**src/rtl/pipe_ctrl_if.sv**
```systemverilog
// Purpose: bundles the ID/EX hazard inputs and the pipeline-control outputs of pipe_ctrl.
// Ports: slave = controller side (hazard/interrupt inputs in, stall/flush/PC controls out);
//        master = pipeline side (the mirror image).
interface pipe_ctrl_if;
  // hazard / interrupt inputs to the controller
  logic [4:0]  IdRs;
  logic [4:0]  IdRt;
  logic [31:0] IdPC;
  logic        IdValid;
  logic        IdEret;
  logic [4:0]  ExRd;
  logic        ExMemRead;
  logic        ExRFWr;
  logic        BranchTaken;
  logic [31:0] BranchTarget;
  logic        IntReq;
  logic        IE;
  // pipeline control outputs from the controller
  logic        PCWrite;
  logic        IfIdWrite;
  logic        IfIdClear;
  logic        IdExClear;
  logic [1:0]  PCSrcOv;
  logic [31:0] EPC;
  logic        IntAck;
  logic        InService;

  modport master (
    output IdRs, IdRt, IdPC, IdValid, IdEret, ExRd, ExMemRead, ExRFWr,
           BranchTaken, BranchTarget, IntReq, IE,
    input  PCWrite, IfIdWrite, IfIdClear, IdExClear, PCSrcOv, EPC, IntAck, InService
  );

  modport slave (
    input  IdRs, IdRt, IdPC, IdValid, IdEret, ExRd, ExMemRead, ExRFWr,
           BranchTaken, BranchTarget, IntReq, IE,
    output PCWrite, IfIdWrite, IfIdClear, IdExClear, PCSrcOv, EPC, IntAck, InService
  );
endinterface

```
**src/rtl/pipe_ctrl.sv**
```systemverilog
// Purpose: pipeline hazard + interrupt controller (load-use stall, branch flush, IRQ entry/ERET exit).
// Latency: stall/flush/ack outputs are combinational in the same cycle; FLUSH and RETURN last 1 cycle.
// Backpressure: a load-use hazard freezes PC and IF/ID and bubbles ID/EX; interrupts wait for IE && IdValid.
// Ports: clk, rst (async active-low), bus (pipe_ctrl_if.slave) carrying all hazard inputs and control outputs.
module pipe_ctrl (
  input  logic        clk,
  input  logic        rst,
  pipe_ctrl_if.slave  bus
);

  localparam logic [1:0] ST_IDLE    = 2'd0;
  localparam logic [1:0] ST_FLUSH   = 2'd1;
  localparam logic [1:0] ST_SERVICE = 2'd2;
  localparam logic [1:0] ST_RETURN  = 2'd3;

  logic [1:0]  state_q, state_d;
  logic [31:0] epc_q, epc_d;
  logic        pending_q, pending_d;

  logic        lu;
  logic        accept;

  logic        pc_write;
  logic        ifid_write;
  logic        ifid_clear;
  logic        idex_clear;
  logic [1:0]  pc_src_ov;
  logic        int_ack;

  // Load-use: EX is a load writing a non-zero register that ID reads.
  assign lu = bus.ExMemRead && bus.ExRFWr && (bus.ExRd != 5'd0) &&
              ((bus.ExRd == bus.IdRs) || (bus.ExRd == bus.IdRt));

  // Gated with rst so that nothing but the defaults leave the block during reset.
  assign accept = rst && (state_q == ST_IDLE) && (bus.IntReq || pending_q) &&
                  bus.IE && bus.IdValid;

  always_comb begin
    pc_write   = 1'b1;
    ifid_write = 1'b1;
    ifid_clear = 1'b0;
    idex_clear = 1'b0;
    pc_src_ov  = 2'b00;
    int_ack    = 1'b0;
    state_d    = state_q;
    epc_d      = epc_q;
    pending_d  = pending_q;

    if (rst) begin
      case (state_q)
        ST_IDLE: begin
          if (accept) begin
            // ID instruction is squashed (EPC re-executes it); LU is irrelevant.
            // A branch resolving this cycle still flushes IF/ID, and its target becomes EPC.
            int_ack    = 1'b1;
            idex_clear = 1'b1;
            ifid_clear = bus.BranchTaken;
            epc_d      = bus.BranchTaken ? bus.BranchTarget : bus.IdPC;
            pending_d  = 1'b0;
            state_d    = ST_FLUSH;
          end else if (bus.BranchTaken) begin
            ifid_clear = 1'b1;
            idex_clear = 1'b1;
          end else if (lu) begin
            pc_write   = 1'b0;
            ifid_write = 1'b0;
            idex_clear = 1'b1;
          end
        end

        ST_FLUSH: begin
          pc_src_ov  = 2'b01;
          ifid_clear = 1'b1;
          idex_clear = 1'b1;
          state_d    = ST_SERVICE;
        end

        ST_SERVICE: begin
          // No nesting: a new request is only remembered for after ERET.
          if (bus.IntReq) begin
            pending_d = 1'b1;
          end
          if (bus.BranchTaken) begin
            // Branch wins over an ERET sitting in ID; the ERET gets flushed.
            ifid_clear = 1'b1;
            idex_clear = 1'b1;
          end else if (lu) begin
            pc_write   = 1'b0;
            ifid_write = 1'b0;
            idex_clear = 1'b1;
          end else if (bus.IdEret && bus.IdValid) begin
            state_d = ST_RETURN;
          end
        end

        default: begin // ST_RETURN
          pc_src_ov  = 2'b10;
          ifid_clear = 1'b1;
          idex_clear = 1'b1;
          state_d    = ST_IDLE;
        end
      endcase
    end
  end

  always_ff @(posedge clk or negedge rst) begin
    if (!rst) begin
      state_q   <= ST_IDLE;
      epc_q     <= 32'd0;
      pending_q <= 1'b0;
    end else begin
      state_q   <= state_d;
      epc_q     <= epc_d;
      pending_q <= pending_d;
    end
  end

  assign bus.PCWrite   = pc_write;
  assign bus.IfIdWrite = ifid_write;
  assign bus.IfIdClear = ifid_clear;
  assign bus.IdExClear = idex_clear;
  assign bus.PCSrcOv   = pc_src_ov;
  assign bus.EPC       = epc_q;
  assign bus.IntAck    = int_ack;
  assign bus.InService = (state_q == ST_SERVICE);

endmodule

```
**src/flat_wrapper.sv**
```systemverilog
// flat-port wrapper written by rule: the top's interface ports become plain ports
module pipe_ctrl_flat 
  (clk, rst, bus_IdRs, bus_IdRt, bus_IdPC, bus_IdValid, bus_IdEret, bus_ExRd, bus_ExMemRead, bus_ExRFWr, bus_BranchTaken, bus_BranchTarget, bus_IntReq, bus_IE, bus_PCWrite, bus_IfIdWrite, bus_IfIdClear, bus_IdExClear, bus_PCSrcOv, bus_EPC, bus_IntAck, bus_InService);
  pipe_ctrl_if bus_i ();
  input  logic clk;
  input  logic rst;
  input wire logic [$bits(bus_i.IdRs)-1:0] bus_IdRs;
  input wire logic [$bits(bus_i.IdRt)-1:0] bus_IdRt;
  input wire logic [$bits(bus_i.IdPC)-1:0] bus_IdPC;
  input wire logic [$bits(bus_i.IdValid)-1:0] bus_IdValid;
  input wire logic [$bits(bus_i.IdEret)-1:0] bus_IdEret;
  input wire logic [$bits(bus_i.ExRd)-1:0] bus_ExRd;
  input wire logic [$bits(bus_i.ExMemRead)-1:0] bus_ExMemRead;
  input wire logic [$bits(bus_i.ExRFWr)-1:0] bus_ExRFWr;
  input wire logic [$bits(bus_i.BranchTaken)-1:0] bus_BranchTaken;
  input wire logic [$bits(bus_i.BranchTarget)-1:0] bus_BranchTarget;
  input wire logic [$bits(bus_i.IntReq)-1:0] bus_IntReq;
  input wire logic [$bits(bus_i.IE)-1:0] bus_IE;
  output wire logic [$bits(bus_i.PCWrite)-1:0] bus_PCWrite;
  output wire logic [$bits(bus_i.IfIdWrite)-1:0] bus_IfIdWrite;
  output wire logic [$bits(bus_i.IfIdClear)-1:0] bus_IfIdClear;
  output wire logic [$bits(bus_i.IdExClear)-1:0] bus_IdExClear;
  output wire logic [$bits(bus_i.PCSrcOv)-1:0] bus_PCSrcOv;
  output wire logic [$bits(bus_i.EPC)-1:0] bus_EPC;
  output wire logic [$bits(bus_i.IntAck)-1:0] bus_IntAck;
  output wire logic [$bits(bus_i.InService)-1:0] bus_InService;
  assign bus_i.IdRs = bus_IdRs;
  assign bus_i.IdRt = bus_IdRt;
  assign bus_i.IdPC = bus_IdPC;
  assign bus_i.IdValid = bus_IdValid;
  assign bus_i.IdEret = bus_IdEret;
  assign bus_i.ExRd = bus_ExRd;
  assign bus_i.ExMemRead = bus_ExMemRead;
  assign bus_i.ExRFWr = bus_ExRFWr;
  assign bus_i.BranchTaken = bus_BranchTaken;
  assign bus_i.BranchTarget = bus_BranchTarget;
  assign bus_i.IntReq = bus_IntReq;
  assign bus_i.IE = bus_IE;
  assign bus_PCWrite = bus_i.PCWrite;
  assign bus_IfIdWrite = bus_i.IfIdWrite;
  assign bus_IfIdClear = bus_i.IfIdClear;
  assign bus_IdExClear = bus_i.IdExClear;
  assign bus_PCSrcOv = bus_i.PCSrcOv;
  assign bus_EPC = bus_i.EPC;
  assign bus_IntAck = bus_i.IntAck;
  assign bus_InService = bus_i.InService;
  pipe_ctrl u_core (.clk(clk), .rst(rst), .bus(bus_i));
endmodule
```
**config.mk**
```make
export PLATFORM = asap7
export DESIGN_NAME = pipe_ctrl_flat
export DESIGN_NICKNAME = d
export VERILOG_FILES = /design/src/rtl/pipe_ctrl_if.sv /design/src/rtl/pipe_ctrl.sv /design/src/flat_wrapper.sv
export SDC_FILE = /design/constraint.sdc
export NUM_CORES = 1
export LEC_CHECK = 0
export CORE_UTILIZATION = 40
export CORNER = TC
export CTS_CLUSTER_DIAMETER = 30
export CTS_CLUSTER_SIZE = 30
export DETAILED_ROUTE_END_ITERATION = 7
export DONT_BUFFER_PORTS = 1
export PLACE_DENSITY = 0.58
export SYNTH_ARGS = -nofsm -noshare
export SYNTH_HDL_FRONTEND = slang
export SYNTH_SLANG_ARGS = --single-unit
```
**constraint.sdc**
```tcl
# times in ps, capacitances in fF
create_clock -name clk -period 262 [get_ports clk]
set_input_delay 13.1 -clock clk [delete_from_list [all_inputs] [get_ports clk]]
set_output_delay 13.1 -clock clk [all_outputs]
set_load 2 [all_outputs]
```
**asap7_excerpts/config.mk**
```make
# Excerpt of asap7/config.mk
# The design's config.mk overrides what is set with ?=.
export DONT_USE_CELLS          = *x1p*_ASAP7* *xp*_ASAP7*
export DONT_USE_CELLS          += SDF* ICG*
export MIN_ROUTING_LAYER       ?= M2
export MIN_CLK_ROUTING_LAYER   ?= M4
export MAX_ROUTING_LAYER       ?= M7
```
**asap7_excerpts/tech.lef**
```lef
# Excerpt of asap7/lef/asap7_tech_1x_201209.lef
LAYER M1
  TYPE ROUTING ;
  DIRECTION VERTICAL ;
  PITCH 0.036 ;
  WIDTH 0.018 ;
END M1
LAYER M2
  TYPE ROUTING ;
  DIRECTION HORIZONTAL ;
  WIDTH 0.018 ;
  PITCH 0.045 0.036 ;
END M2
LAYER M3
  TYPE ROUTING ;
  DIRECTION VERTICAL ;
  PITCH 0.036 ;
  WIDTH 0.018 ;
END M3
LAYER M4
  TYPE ROUTING ;
  DIRECTION HORIZONTAL ;
  PITCH 0.048 ;
  WIDTH 0.024 ;
END M4
LAYER M5
  TYPE ROUTING ;
  DIRECTION VERTICAL ;
  PITCH 0.048 ;
  WIDTH 0.024 ;
END M5
LAYER M6
  TYPE ROUTING ;
  DIRECTION HORIZONTAL ;
  PITCH 0.064 ;
  WIDTH 0.032 ;
END M6
LAYER M7
  TYPE ROUTING ;
  DIRECTION VERTICAL ;
  PITCH 0.064 ;
  WIDTH 0.032 ;
  TYPE ROUTING ;
  DIRECTION VERTICAL ;
END M7
# Excerpt of asap7/lef/asap7sc7p5t_28_R_1x_220121a.lef
SITE asap7sc7p5t
  CLASS CORE ;
  SIZE 0.054 BY 0.270 ;
END asap7sc7p5t
```
**asap7_excerpts/setRC.tcl**
```tcl
# Excerpt of asap7/setRC.tcl
# kohm/um and fF/um, for estimates until the routed wires are extracted.
set_layer_rc -layer M2 -resistance 4.62311E-02 -capacitance 1.84542E-01
set_layer_rc -layer M3 -resistance 3.63251E-02 -capacitance 1.53955E-01
set_layer_rc -layer M4 -resistance 2.03083E-02 -capacitance 1.89434E-01
set_layer_rc -layer M5 -resistance 1.93005E-02 -capacitance 1.71593E-01
set_layer_rc -layer M6 -resistance 1.18619E-02 -capacitance 1.76146E-01
set_layer_rc -layer M7 -resistance 1.25311E-02 -capacitance 1.47030E-01
set_wire_rc -signal -resistance 3.23151E-02 -capacitance 1.73323E-01
set_wire_rc -clock -resistance 5.13971E-02 -capacitance 1.44549E-01
```
**asap7_excerpts/cells.lib**
```liberty
/* Parts of the Liberty data used for synthesis and timing (excerpt, values as in the source). It
   holds, for a selection of cell families, the type with the most instances after synthesis of the
   first run. Some cells of the worst setup path after layout of the first run are included. Delay
   tables are given for some arcs of that path. The other tables are samples, cut to their first
   index points. Units and nominal conditions, the same in each file, are given once. Everything
   else is left out. */
/* asap7/lib/NLDM/asap7sc7p5t_AO_RVT_TT_nldm_211120.lib.gz */
library (asap7sc7p5t_AO_RVT_TT_nldm_211120) {
  delay_model : table_lookup;
  capacitive_load_unit (1,ff);
  leakage_power_unit : "1pW";
  time_unit : "1ps";
  voltage_unit : "1V";
  nom_temperature : 25;
  nom_voltage : 0.7;
  operating_conditions (PVT_0P7V_25C) {
    process : 1;
    temperature : 25;
    voltage : 0.7;
  }
  cell (AOI21x1_ASAP7_75t_R) {
    area : 0.11664;
    leakage_power () {
      value : 126.959;
    }
    pin (Y) {
      direction : output;
      function : "(!A1 * !B) + (!A2 * !B)";
    }
    pin (A1) {
      direction : input;
      capacitance : 1.11252;
    }
    pin (A2) {
      direction : input;
      capacitance : 0.963289;
    }
    pin (B) {
      direction : input;
      capacitance : 1.13437;
    }
  }
}
/* asap7/lib/NLDM/asap7sc7p5t_INVBUF_RVT_TT_nldm_220122.lib.gz */
library (asap7sc7p5t_INVBUF_RVT_TT_nldm_211120) {
  lu_table_template (delay_template_7x7_x1) {
    variable_1 : input_net_transition;
    variable_2 : total_output_net_capacitance;
  }
  cell (BUFx2_ASAP7_75t_R) {
    area : 0.0729;
    pin (Y) {
      direction : output;
      function : "A";
      timing () {
        related_pin : "A";
        timing_sense : positive_unate;
        timing_type : combinational;
        cell_rise (delay_template_7x7_x1) {
          index_1 ("5, 10, 20, 40, 80, 160, 320");
          index_2 ("1.44, 2.88, 5.76, 11.52, 23.04, 46.08, 92.16");
          values ( \
            "17.1391, 20.4947, 26.5415, 38.1179, 60.9729, 106.576, 197.685", \
            "18.9382, 22.2233, 28.3809, 39.8884, 62.7182, 108.327, 199.436", \
            "22.2077, 25.515, 31.5351, 43.0399, 65.9169, 111.526, 202.637", \
            "27.6291, 31.04, 37.1229, 48.6769, 71.4952, 117.088, 208.215", \
            "34.9755, 38.488, 44.615, 56.2311, 79.1033, 124.755, 215.846", \
            "44.65, 48.4698, 54.6971, 66.3408, 89.2373, 135.164, 226.117", \
            "56.8816, 61.3067, 67.9985, 79.7046, 102.412, 148.057, 239.265" \
          );
        }
      }
    }
    pin (A) {
      direction : input;
      capacitance : 0.534279;
    }
  }
  cell (INVx1_ASAP7_75t_R) {
    area : 0.04374;
    leakage_power () {
      value : 51.1588;
    }
    pin (Y) {
      direction : output;
      function : "!A";
    }
    pin (A) {
      direction : input;
      capacitance : 0.619928;
    }
  }
}
/* asap7/lib/NLDM/asap7sc7p5t_SEQ_RVT_TT_nldm_220123.lib */
library (asap7sc7p5t_SEQ_RVT_TT_nldm_220123) {
  lu_table_template (delay_template_7x7) {
    variable_1 : input_net_transition;
    variable_2 : total_output_net_capacitance;
  }
  power_lut_template (passive_power_template_7x1) {
    variable_1 : input_transition_time;
  }
  cell (DFFASRHQNx1_ASAP7_75t_R) {
    area : 0.37908;
    leakage_power () {
      value : 288.555;
    }
    pin (QN) {
      direction : output;
      function : "IQN";
      timing () {
        related_pin : "CLK";
        timing_sense : non_unate;
        timing_type : rising_edge;
        cell_rise (delay_template_7x7) {
          index_1 ("5, 10, 20, 40, 80, 160, 320");
          index_2 ("0.72, 1.44, 2.88, 5.76, 11.52, 23.04, 46.08");
          values ( \
            "51.286, 56.4726, 65.0016, 79.1087, 103.387, 149.391, 240.437", \
            "53.0107, 58.1956, 66.7304, 80.8384, 105.117, 151.12, 242.151", \
            "56.3661, 61.5683, 70.0939, 84.197, 108.496, 154.343, 245.679", \
            "61.9452, 67.1315, 75.668, 89.7751, 114.05, 160.054, 251.087", \
            "69.8395, 75.034, 83.5705, 97.6775, 121.97, 167.944, 259.157", \
            "80.5917, 85.7686, 94.3048, 108.414, 132.658, 178.637, 269.669", \
            "94.6007, 99.7828, 108.309, 122.414, 146.703, 192.672, 283.54" \
          );
        }
      }
    }
    pin (CLK) {
      direction : input;
      capacitance : 0.462899;
      internal_power () {
        when : "(!D * !RESETN * !SETN * !QN)";
        rise_power (passive_power_template_7x1) {
          index_1 ("5, 10");
          values ( \
            "0.267014, 0.264108" \
          );
        }
      }
    }
    pin (D) {
      direction : input;
      capacitance : 0.561679;
    }
    pin (RESETN) {
      direction : input;
      capacitance : 0.73979;
    }
    pin (SETN) {
      direction : input;
      capacitance : 1.07945;
    }
    ff (IQN,IQNN) {
      clear : "!SETN";
      clocked_on : "CLK";
      next_state : "!D";
      preset : "!RESETN";
    }
  }
}
/* asap7/lib/NLDM/asap7sc7p5t_SIMPLE_RVT_TT_nldm_211120.lib.gz */
library (asap7sc7p5t_SIMPLE_RVT_TT_nldm_211120) {
  cell (NAND2x1_ASAP7_75t_R) {
    area : 0.08748;
    leakage_power () {
      value : 91.2355;
    }
    pin (Y) {
      direction : output;
      function : "(!A) + (!B)";
    }
    pin (A) {
      direction : input;
      capacitance : 0.990183;
    }
    pin (B) {
      direction : input;
      capacitance : 0.990331;
    }
  }
}
```
# == The excerpt's cells in the synthesized netlist of the first run ==
# synth_cells_by_type
lib_cell,n,area_um2
NAND2x1,66,5.774
INVx1,36,1.575
DFFASRHQNx1,35,13.268
AOI21x1,32,3.732
BUFx2,10,0.729
other types (19),83,9.535
total,262,34.613

# == Worst setup path after layout of the first run, arc by arc ==
# Extracted parasitics: loads include the wires, and delays are computed at the effective capacitance, not at the whole load.
# layout_launch
kind,register -> register
launch_clk_at_ps,51.0
# layout_path_arcs
lib_cell,arc,edges,wire_delay_in_ps,input_transition_ps,fanout,output_load_fF,cell_delay_ps,t_out_ps
DFFASRHQNx1,CLK -> QN,rise -> rise,0.0,32.9,2,1.39,64.8,115.7
INVx1,A -> Y,rise -> fall,0.1,25.6,3,1.84,16.1,131.9
OA211x2,A1 -> Y,fall -> fall,0.1,18.6,3,3.46,40.0,172.0
BUFx3,A -> Y,fall -> fall,0.4,22.8,18,13.11,34.4,206.8
AND4x1,B -> Y,fall -> fall,5.8,41.3,1,0.63,25.1,237.7
BUFx2,A -> Y,fall -> fall,0.0,8.7,1,1.33,19.4,257.2
AOI21x1,B -> Y,fall -> rise,0.1,9.3,1,0.69,11.4,268.7
BUFx2,A -> Y,rise -> rise,0.1,21.0,1,0.78,21.0,289.7
# layout_capture
arrival_ps,289.8
required_ps,297.3
path_slack_ps,7.5

==> results of run 1 <==
synthesized netlist by cell type (all sizes together):
cell / count / area [µm²]
NAND2: 67 / 5.919
INV: 38 / 1.691
DFFASRHQN: 35 / 13.27
AND4: 33 / 3.558
AOI21: 32 / 3.732
BUF: 20 / 2.070
XNOR2: 11 / 1.764
AND3: 6 / 0.5249
AND2: 3 / 0.2624
AND5: 3 / 0.3499
OA21: 3 / 0.3062
AO21: 2 / 0.1750
OAI21: 2 / 0.2333
OR3: 2 / 0.1750
NOR2: 1 / 0.08748
OA211: 1 / 0.1166
OA31: 1 / 0.2187
OR5: 1 / 0.1166
TIEHI: 1 / 0.04374
cell usage in the layout, fill, tap and decap left out:
cell type	instances
BUFx2	93
NAND2x1	66
INVx1	36
DFFASRHQNx1	35
TIEHIx1	35
AOI21x1	32
AND4x1	20
AND4x2	13
XNOR2x2	11
BUFx3	7
AND3x1	6
AND2x2	3
OA21x2	3
AND5x1	3
INVx2	2
AO21x1	2
OR3x1	2
OAI21x1	2
BUFx6f	2
OA211x2	1
NAND2x2	1
OR5x1	1
NOR2x1	1
OA31x2	1
BUFx10	1
state kept, by name, indices dropped and copies added, names as in the netlist:
| name | flops |
|---|---|
| u_core.state_q | 2 |
| u_core.pending_q | 1 |
| u_core.bus.EPC | 32 |
worst max-delay path, cell delays in order (launching register included):
cell         delay (ps)
DFFASRHQNx1          65
INVx1                16
OA211x2              40
BUFx3                34
AND4x1               25
BUFx2                19
AOI21x1              11
BUFx2                21
cell families (layout without fill, tap and decap cells):
group	Yosys count	count (layout)	synth area share (%)
xor+xnor	11	11	5.097
other cells	1	35	0.1264
flops	35	35	38.33
compound gates	41	41	13.82
simple gates	116	116	31.76
buf+inv	58	141	10.87
what timing repair did:
action | in CTS | in global routing
hold buffers | 77 | 9
endpoints found under the setup margin | 1 | 5
setup buffers | 0 | 1
endpoints found under the hold margin | 70 | 9
gates resized for setup | 1 | 1
where the power goes:
group	internal (W)	leakage (nW)	switching [W]
registers	0.000270	6.62	0.0000608
clock network	0.0000428	0.784	0.0000528
logic	0.000116	24.6	0.000166
total	0.000429	32.1	0.000279
routing by layer:
layer / routed length (µm) / vias to the layer above / track usage, %
M7: 0 / - / 0
M6: 0 / 0 / 0
M5: 60 / 0 / 2.714
M4: 107 / 71 / 4.230
M3: 378 / 198 / 15.94
M2: 283 / 1444 / 15.90
M1: - / 1052 / -
stage by stage:
step           hold WS [ps]  cell area (µm²)  utilization (%)  power [W]  cells
5_1_grt              0.5284            43.90            51.79  0.0007371    447
3_3_place_gp         -7.028            36.77            43.38  0.0005803    352
6_report              2.169            43.90            51.79  0.0007077    447
3_5_place_dp         -6.995            36.77            43.38  0.0005835    352
2_1_floorplan        -8.063            36.10                -  0.0005600    296
4_1_cts            0.003095            43.13            50.88  0.0007068    437
how the worst max path moves through the flow:
stage	from	end	slack, ps	depth (start not counted)
after detailed placement	u_core.pending_q$_DFFE_PN0P_	u_core.bus.EPC[25]$_DFFE_PN0P_	40	5
after global routing	u_core.pending_q$_DFFE_PN0P_	u_core.bus.EPC[20]$_DFFE_PN0P_	3	7
after global placement	u_core.pending_q$_DFFE_PN0P_	u_core.bus.EPC[15]$_DFFE_PN0P_	42	5
after CTS	u_core.pending_q$_DFFE_PN0P_	bus_IntAck	0.2	5
final	u_core.pending_q$_DFFE_PN0P_	u_core.bus.EPC[20]$_DFFE_PN0P_	7	7
after floorplan	u_core.state_q[0]$_DFFE_PN0P_	bus_IntAck	45	5
cell type report:
| class | count | area (µm²) | area share, % |
|---|---|---|---|
| tie | 35 | 1.531 | 3.487 |
| sequential | 35 | 13.27 | 30.22 |
| clock buffer | 8 | 0.7144 | 1.627 |
| multi-input combinational | 168 | 17.54 | 39.95 |
| inverter | 38 | 1.691 | 3.853 |
| timing repair buffer | 95 | 7.173 | 16.34 |
| tap | 68 | 1.983 | 4.517 |
==> summary.txt, run 1 <==
Drt
  • Via density: 6.186
  • Drt initial violations: 68
  • Remaining DRCs: 0
  • Routed WL: 829 µm
  • Per-cell routed wire length: 1.855 µm
  • Via count: 2765
  • Router iterations before antenna repair: 3
  • Final ANT Viol Nets: 0

STA
  • FMAX: 3.929 GHz
  • Final slew viol count: 0
  • Unrepaired setup endpoints after global routing: false
  • Final Hold Fails: 0
  • Post-layout min period: 254.5 ps
  • Period utilization: 97.15%
  • Worst Clk Skew: 4.941 ps
  • # setup viols final: 0
  • Setup TNS: 0 ps
  • Pin slew with the least headroom to its limit: 169.3 ps
  • Post-route setup slack: 7.455 ps
  • Slew headroom: 47.10%

GRT
  • Total global routing overflow: 0
  • Largest net degree at the start of global routing: 38
  • Vias in the first global route: 2879
  • GRT Util Overall: 7.900%
  • First-pass GRT wire length: 1.283 mm

Final layout
  • Layout net count: 466
  • Layout cell share with drive strength beyond 1: 36.41%
  • Area growth from synthesis to layout: 26.83%
  • Antenna cells: 0
  • Fillers: 450

Min path
  • Hold Crit Start: bus_BranchTarget[13]
  • Hold depth: 4
  • Worst Hold End: u_core.bus.EPC[13]$_DFFE_PN0P_
  • Worst hold path type: in2reg

Setup path
  • R2R depth: 7
  • CP Data Arrival Time: 290 ps
  • Worst EP required: 297 ps
  • Flop-to-flop setup slack: 7 ps
  • CP Class: reg2reg
  • Worst r2r src: u_core.pending_q$_DFFE_PN0P_
  • Worst setup EP type: flop
  • Crit start category: flop
  • Largest fanout on the critical path: 18
  • Reg2reg end: u_core.bus.EPC[20]$_DFFE_PN0P_

Clock tree
  • Clock sinks: 35
  • Worst-path clk slew: 34 ps
  • CTS tree: done
  • Clock Tree Buf Depth: 2
  • Clock latency on the worst-skew pair: 52 ps
  • Cts bufs inserted: 5
  • Root Buffer: BUFx2
  • Number of H-tree levels: 2

Synthesis
  • Post-synthesis sequential area ratio: 38.33%
  • Syn avg cell area: 0.1321 µm²
  • Cell variety after synth: 24
  • Mapped Area: 34.61 µm²
  • Gate Count Post-Synth: 262
  • Register bit total from synthesis: 35
  • Syn. warnings: 1

Place
  • Quantity of I/O buffers inserted on ports: 0
  • GPL Wtd Cong: 0.5331
  • Dpl hpwl: 578.1 µm
  • Place WS: 40.48 ps

Floorplanning
  • Starting Density: 40.83%
  • Core area: 84.77 µm²
  • Row cnt: 34
  • DIE AREA: 127.7 µm²
  • Die W: 11.30 µm
  • Die Y: 11.30 µm
  • Ports: 128

Run status
  • Status: finished clean

Power and ir drop
  • P_leak: 32.06 nW
  • Worst VDD drop: 0.003905 V
  • Cell Pwr Density: 16120 nW/µm²

Flow run
  • Max_cap viols: 0
(Power assumes the default switching activity.)
==> inputs of run 2 (changes only) <==
--- a/config.mk
+++ b/config.mk
@@ -5,6 +5,7 @@
 export SDC_FILE = /design/constraint.sdc
 export NUM_CORES = 1
 export LEC_CHECK = 0
+export CORE_ASPECT_RATIO = 1.2
 export CORE_UTILIZATION = 40
 export CORNER = TC
 export CTS_CLUSTER_DIAMETER = 30
==> summary.txt, run 2 (same netlist as run 1, synthesis figures left out) <==
Run status
  • Status: finished clean

Drt
  • Routed WL: 817 µm (-1.4%)
  • Remaining DRCs: 0 (unchanged)
  • Per-cell routed wire length: 1.836 µm (-1.0%)
  • Via count: 2721 (-1.6%)
  • Drt initial violations: 39 (-43%)
  • Router iterations before antenna repair: 3 (unchanged)
  • Via density: 6.115 (-1.1%)
  • Final ANT Viol Nets: 0 (unchanged)

Setup path
  • Worst setup EP type: flop
  • CP Data Arrival Time: 292 ps (+2 ps)
  • Worst EP required: 299 ps (about the same)
  • CP Class: reg2reg
  • Largest fanout on the critical path: 17 (-1)
  • Crit start category: flop

Clock tree
  • Clock latency on the worst-skew pair: 50 ps (about the same)
  • Cts bufs inserted: 5 (unchanged)
  • Clock sinks: 35 (unchanged)
  • Clock Tree Buf Depth: 2 (unchanged)
  • Worst-path clk slew: 33 ps (about the same)
  • CTS tree: done
  • Number of H-tree levels: 2 (unchanged)
  • Root Buffer: BUFx2
  • Post-CTS Setup Bufs: 0 (unchanged)

Final layout
  • Commonest non-fill, non-tap cell in the layout: BUFx2
  • Layout net count: 459 (-1.5%)
  • Antenna cells: 0 (unchanged)
  • Max reg flops: 32 (unchanged)
  • Layout cell share with drive strength beyond 1: 35.04% (-1.4 points)
  • Most frequent cells in the layout: BUFx2, NAND2x1, INVx1
  • Fin util: 51.58% (-0.21 points)
  • Area growth from synthesis to layout: 25.40%

Place
  • Place WS: 41.96 ps (+1.480 ps)
  • Quantity of I/O buffers inserted on ports: 0 (unchanged)
  • Dpl hpwl: 576.9 µm (-0.21%)
  • GPL Wtd Cong: 0.5305 (-0.49%)

GRT
  • Total global routing overflow: 0 (unchanged)
  • First-pass GRT wire length: 1.301 mm (+1.4%)
  • Largest net degree at the start of global routing: 38 (unchanged)
  • GRT Util Overall: 7.908% (+0.0084 points)
  • Vias in the first global route: 2853 (-0.90%)

Power and ir drop
  • Cell Pwr Density: 15630 nW/µm² (-3.1%)
  • Worst VDD drop: 0.004710 V (+21%)
  • P_leak: 31.32 nW (-2.3%)
  • Overall Power: 0.0006782 W (-4.2%)

Floorplanning
  • DIE AREA: 127.9 µm² (+0.11%)
  • Row cnt: 37 (+8.8%)
  • Core area: 84.16 µm² (-0.72%)
  • Die Y: 12.19 µm (+7.8%)
  • Starting Density: 41.13% (+0.30 points)
  • Ports: 128 (unchanged)
  • Die W: 10.49 µm (-7.2%)

STA
  • Post-route setup slack: 6.897 ps (-0.5578 ps)
  • Pin slew with the least headroom to its limit: 164.1 ps (-5.187 ps)
  • Slew headroom: 48.72% (+1.6 points)
  • FMAX: 3.920 GHz (-0.22%)
  • Final Hold Fails: 0 (unchanged)
  • Final hold slack: 1.722 ps (-0.4470 ps)
  • # setup viols final: 0 (unchanged)
  • Post-layout min period: 255.1 ps (+0.5578 ps)
  • Period utilization: 97.37% (+0.21 points)
  • Worst Clk Skew: 3.532 ps (-1.409 ps)
  • Final slew viol count: 0 (unchanged)

Min path
  • Worst hold path type: in2reg

Flow run
  • Max_cap viols: 0 (unchanged)
[run 2: changes by cell type in the layout (fill, tap and decap cells not counted), sizes merged]
cell | previous run | this run
BUF | 103 | 94
INV | 38 | 39
[run 2: path summary, 6_finish.rpt]
check / end / depth (start not counted) / start / slack (ps)
max in group asynchronous: u_core.bus.EPC[10]$_DFFE_PN0P_ / 2 / rst / 218
worst min register to register: u_core.bus.EPC[10]$_DFFE_PN0P_ / 1 / u_core.bus.EPC[10]$_DFFE_PN0P_ / 55
worst min-delay path: u_core.bus.EPC[17]$_DFFE_PN0P_ / 4 / bus_BranchTarget[17] / 2
worst max-delay path: u_core.bus.EPC[23]$_DFFE_PN0P_ / 7 / u_core.pending_q$_DFFE_PN0P_ / 7
worst max register to register: u_core.bus.EPC[23]$_DFFE_PN0P_ / 7 / u_core.pending_q$_DFFE_PN0P_ / 7
min in group asynchronous: u_core.bus.EPC[27]$_DFFE_PN0P_ / 2 / rst / 3
[run 2: layer usage]
metal  up-vias  share of wire, %  global-route usage, %  routed length (µm)
M7           -                 0                      0                   0
M6           0                 0                      0                   0
M5           0               6.7                  3.476                  55
M4          69                11                  3.910                  92
M3         187                49                  16.26                 398
M2        1428                33                  15.19                 271
M1        1037                 -                      -                   -
[run 2: power breakdown]
part / switching, W / internal (W)
Combinational: 0.000168 / 0.000107
Clock: 0.0000513 / 0.0000249
Sequential: 0.0000569 / 0.000270
[run 2: per-stage QoR]
| step | setup TNS, ps | instances | instance area [µm²] |
|---|---|---|---|
| 3_5_place_dp | 0 | 358 | 37.00 |
| 6_report | 0 | 445 | 43.40 |
| 4_1_cts | 0 | 441 | 43.08 |
| 3_3_place_gp | 0 | 358 | 37.00 |
| 5_1_grt | -0.2982 | 445 | 43.40 |
| 2_1_floorplan | 0 | 296 | 36.10 |
[run 2: what timing repair did]
item | CTS | global route
gates resized for setup | 1 | 1
endpoints found under the setup margin | 1 | 1
endpoints found under the hold margin | 70 | 4
pin swaps | 0 | 0
hold buffers | 76 | 4
cloned | 0 | 0
[run 2: cell type report]
class	count	area (µm²)
Timing Repair Buffer	88	6.707
Multi-Input combinational cell	168	17.54
Fill cell	495	40.75
Sequential cell	35	13.27
Tie cell	35	1.531
Clock inverter	1	0.07290
Inverter	38	1.691
Tap cell	74	2.158
Clock buffer	6	0.4374
[run 2: worst max-delay path, cell delays in order, from the launching register on]
cell         delay (ps)
DFFASRHQNx1          67
INVx1                18
OA211x2              41
BUFx3                36
AND4x1               24
BUFx2                19
AOI21x1              13
BUFx2                21
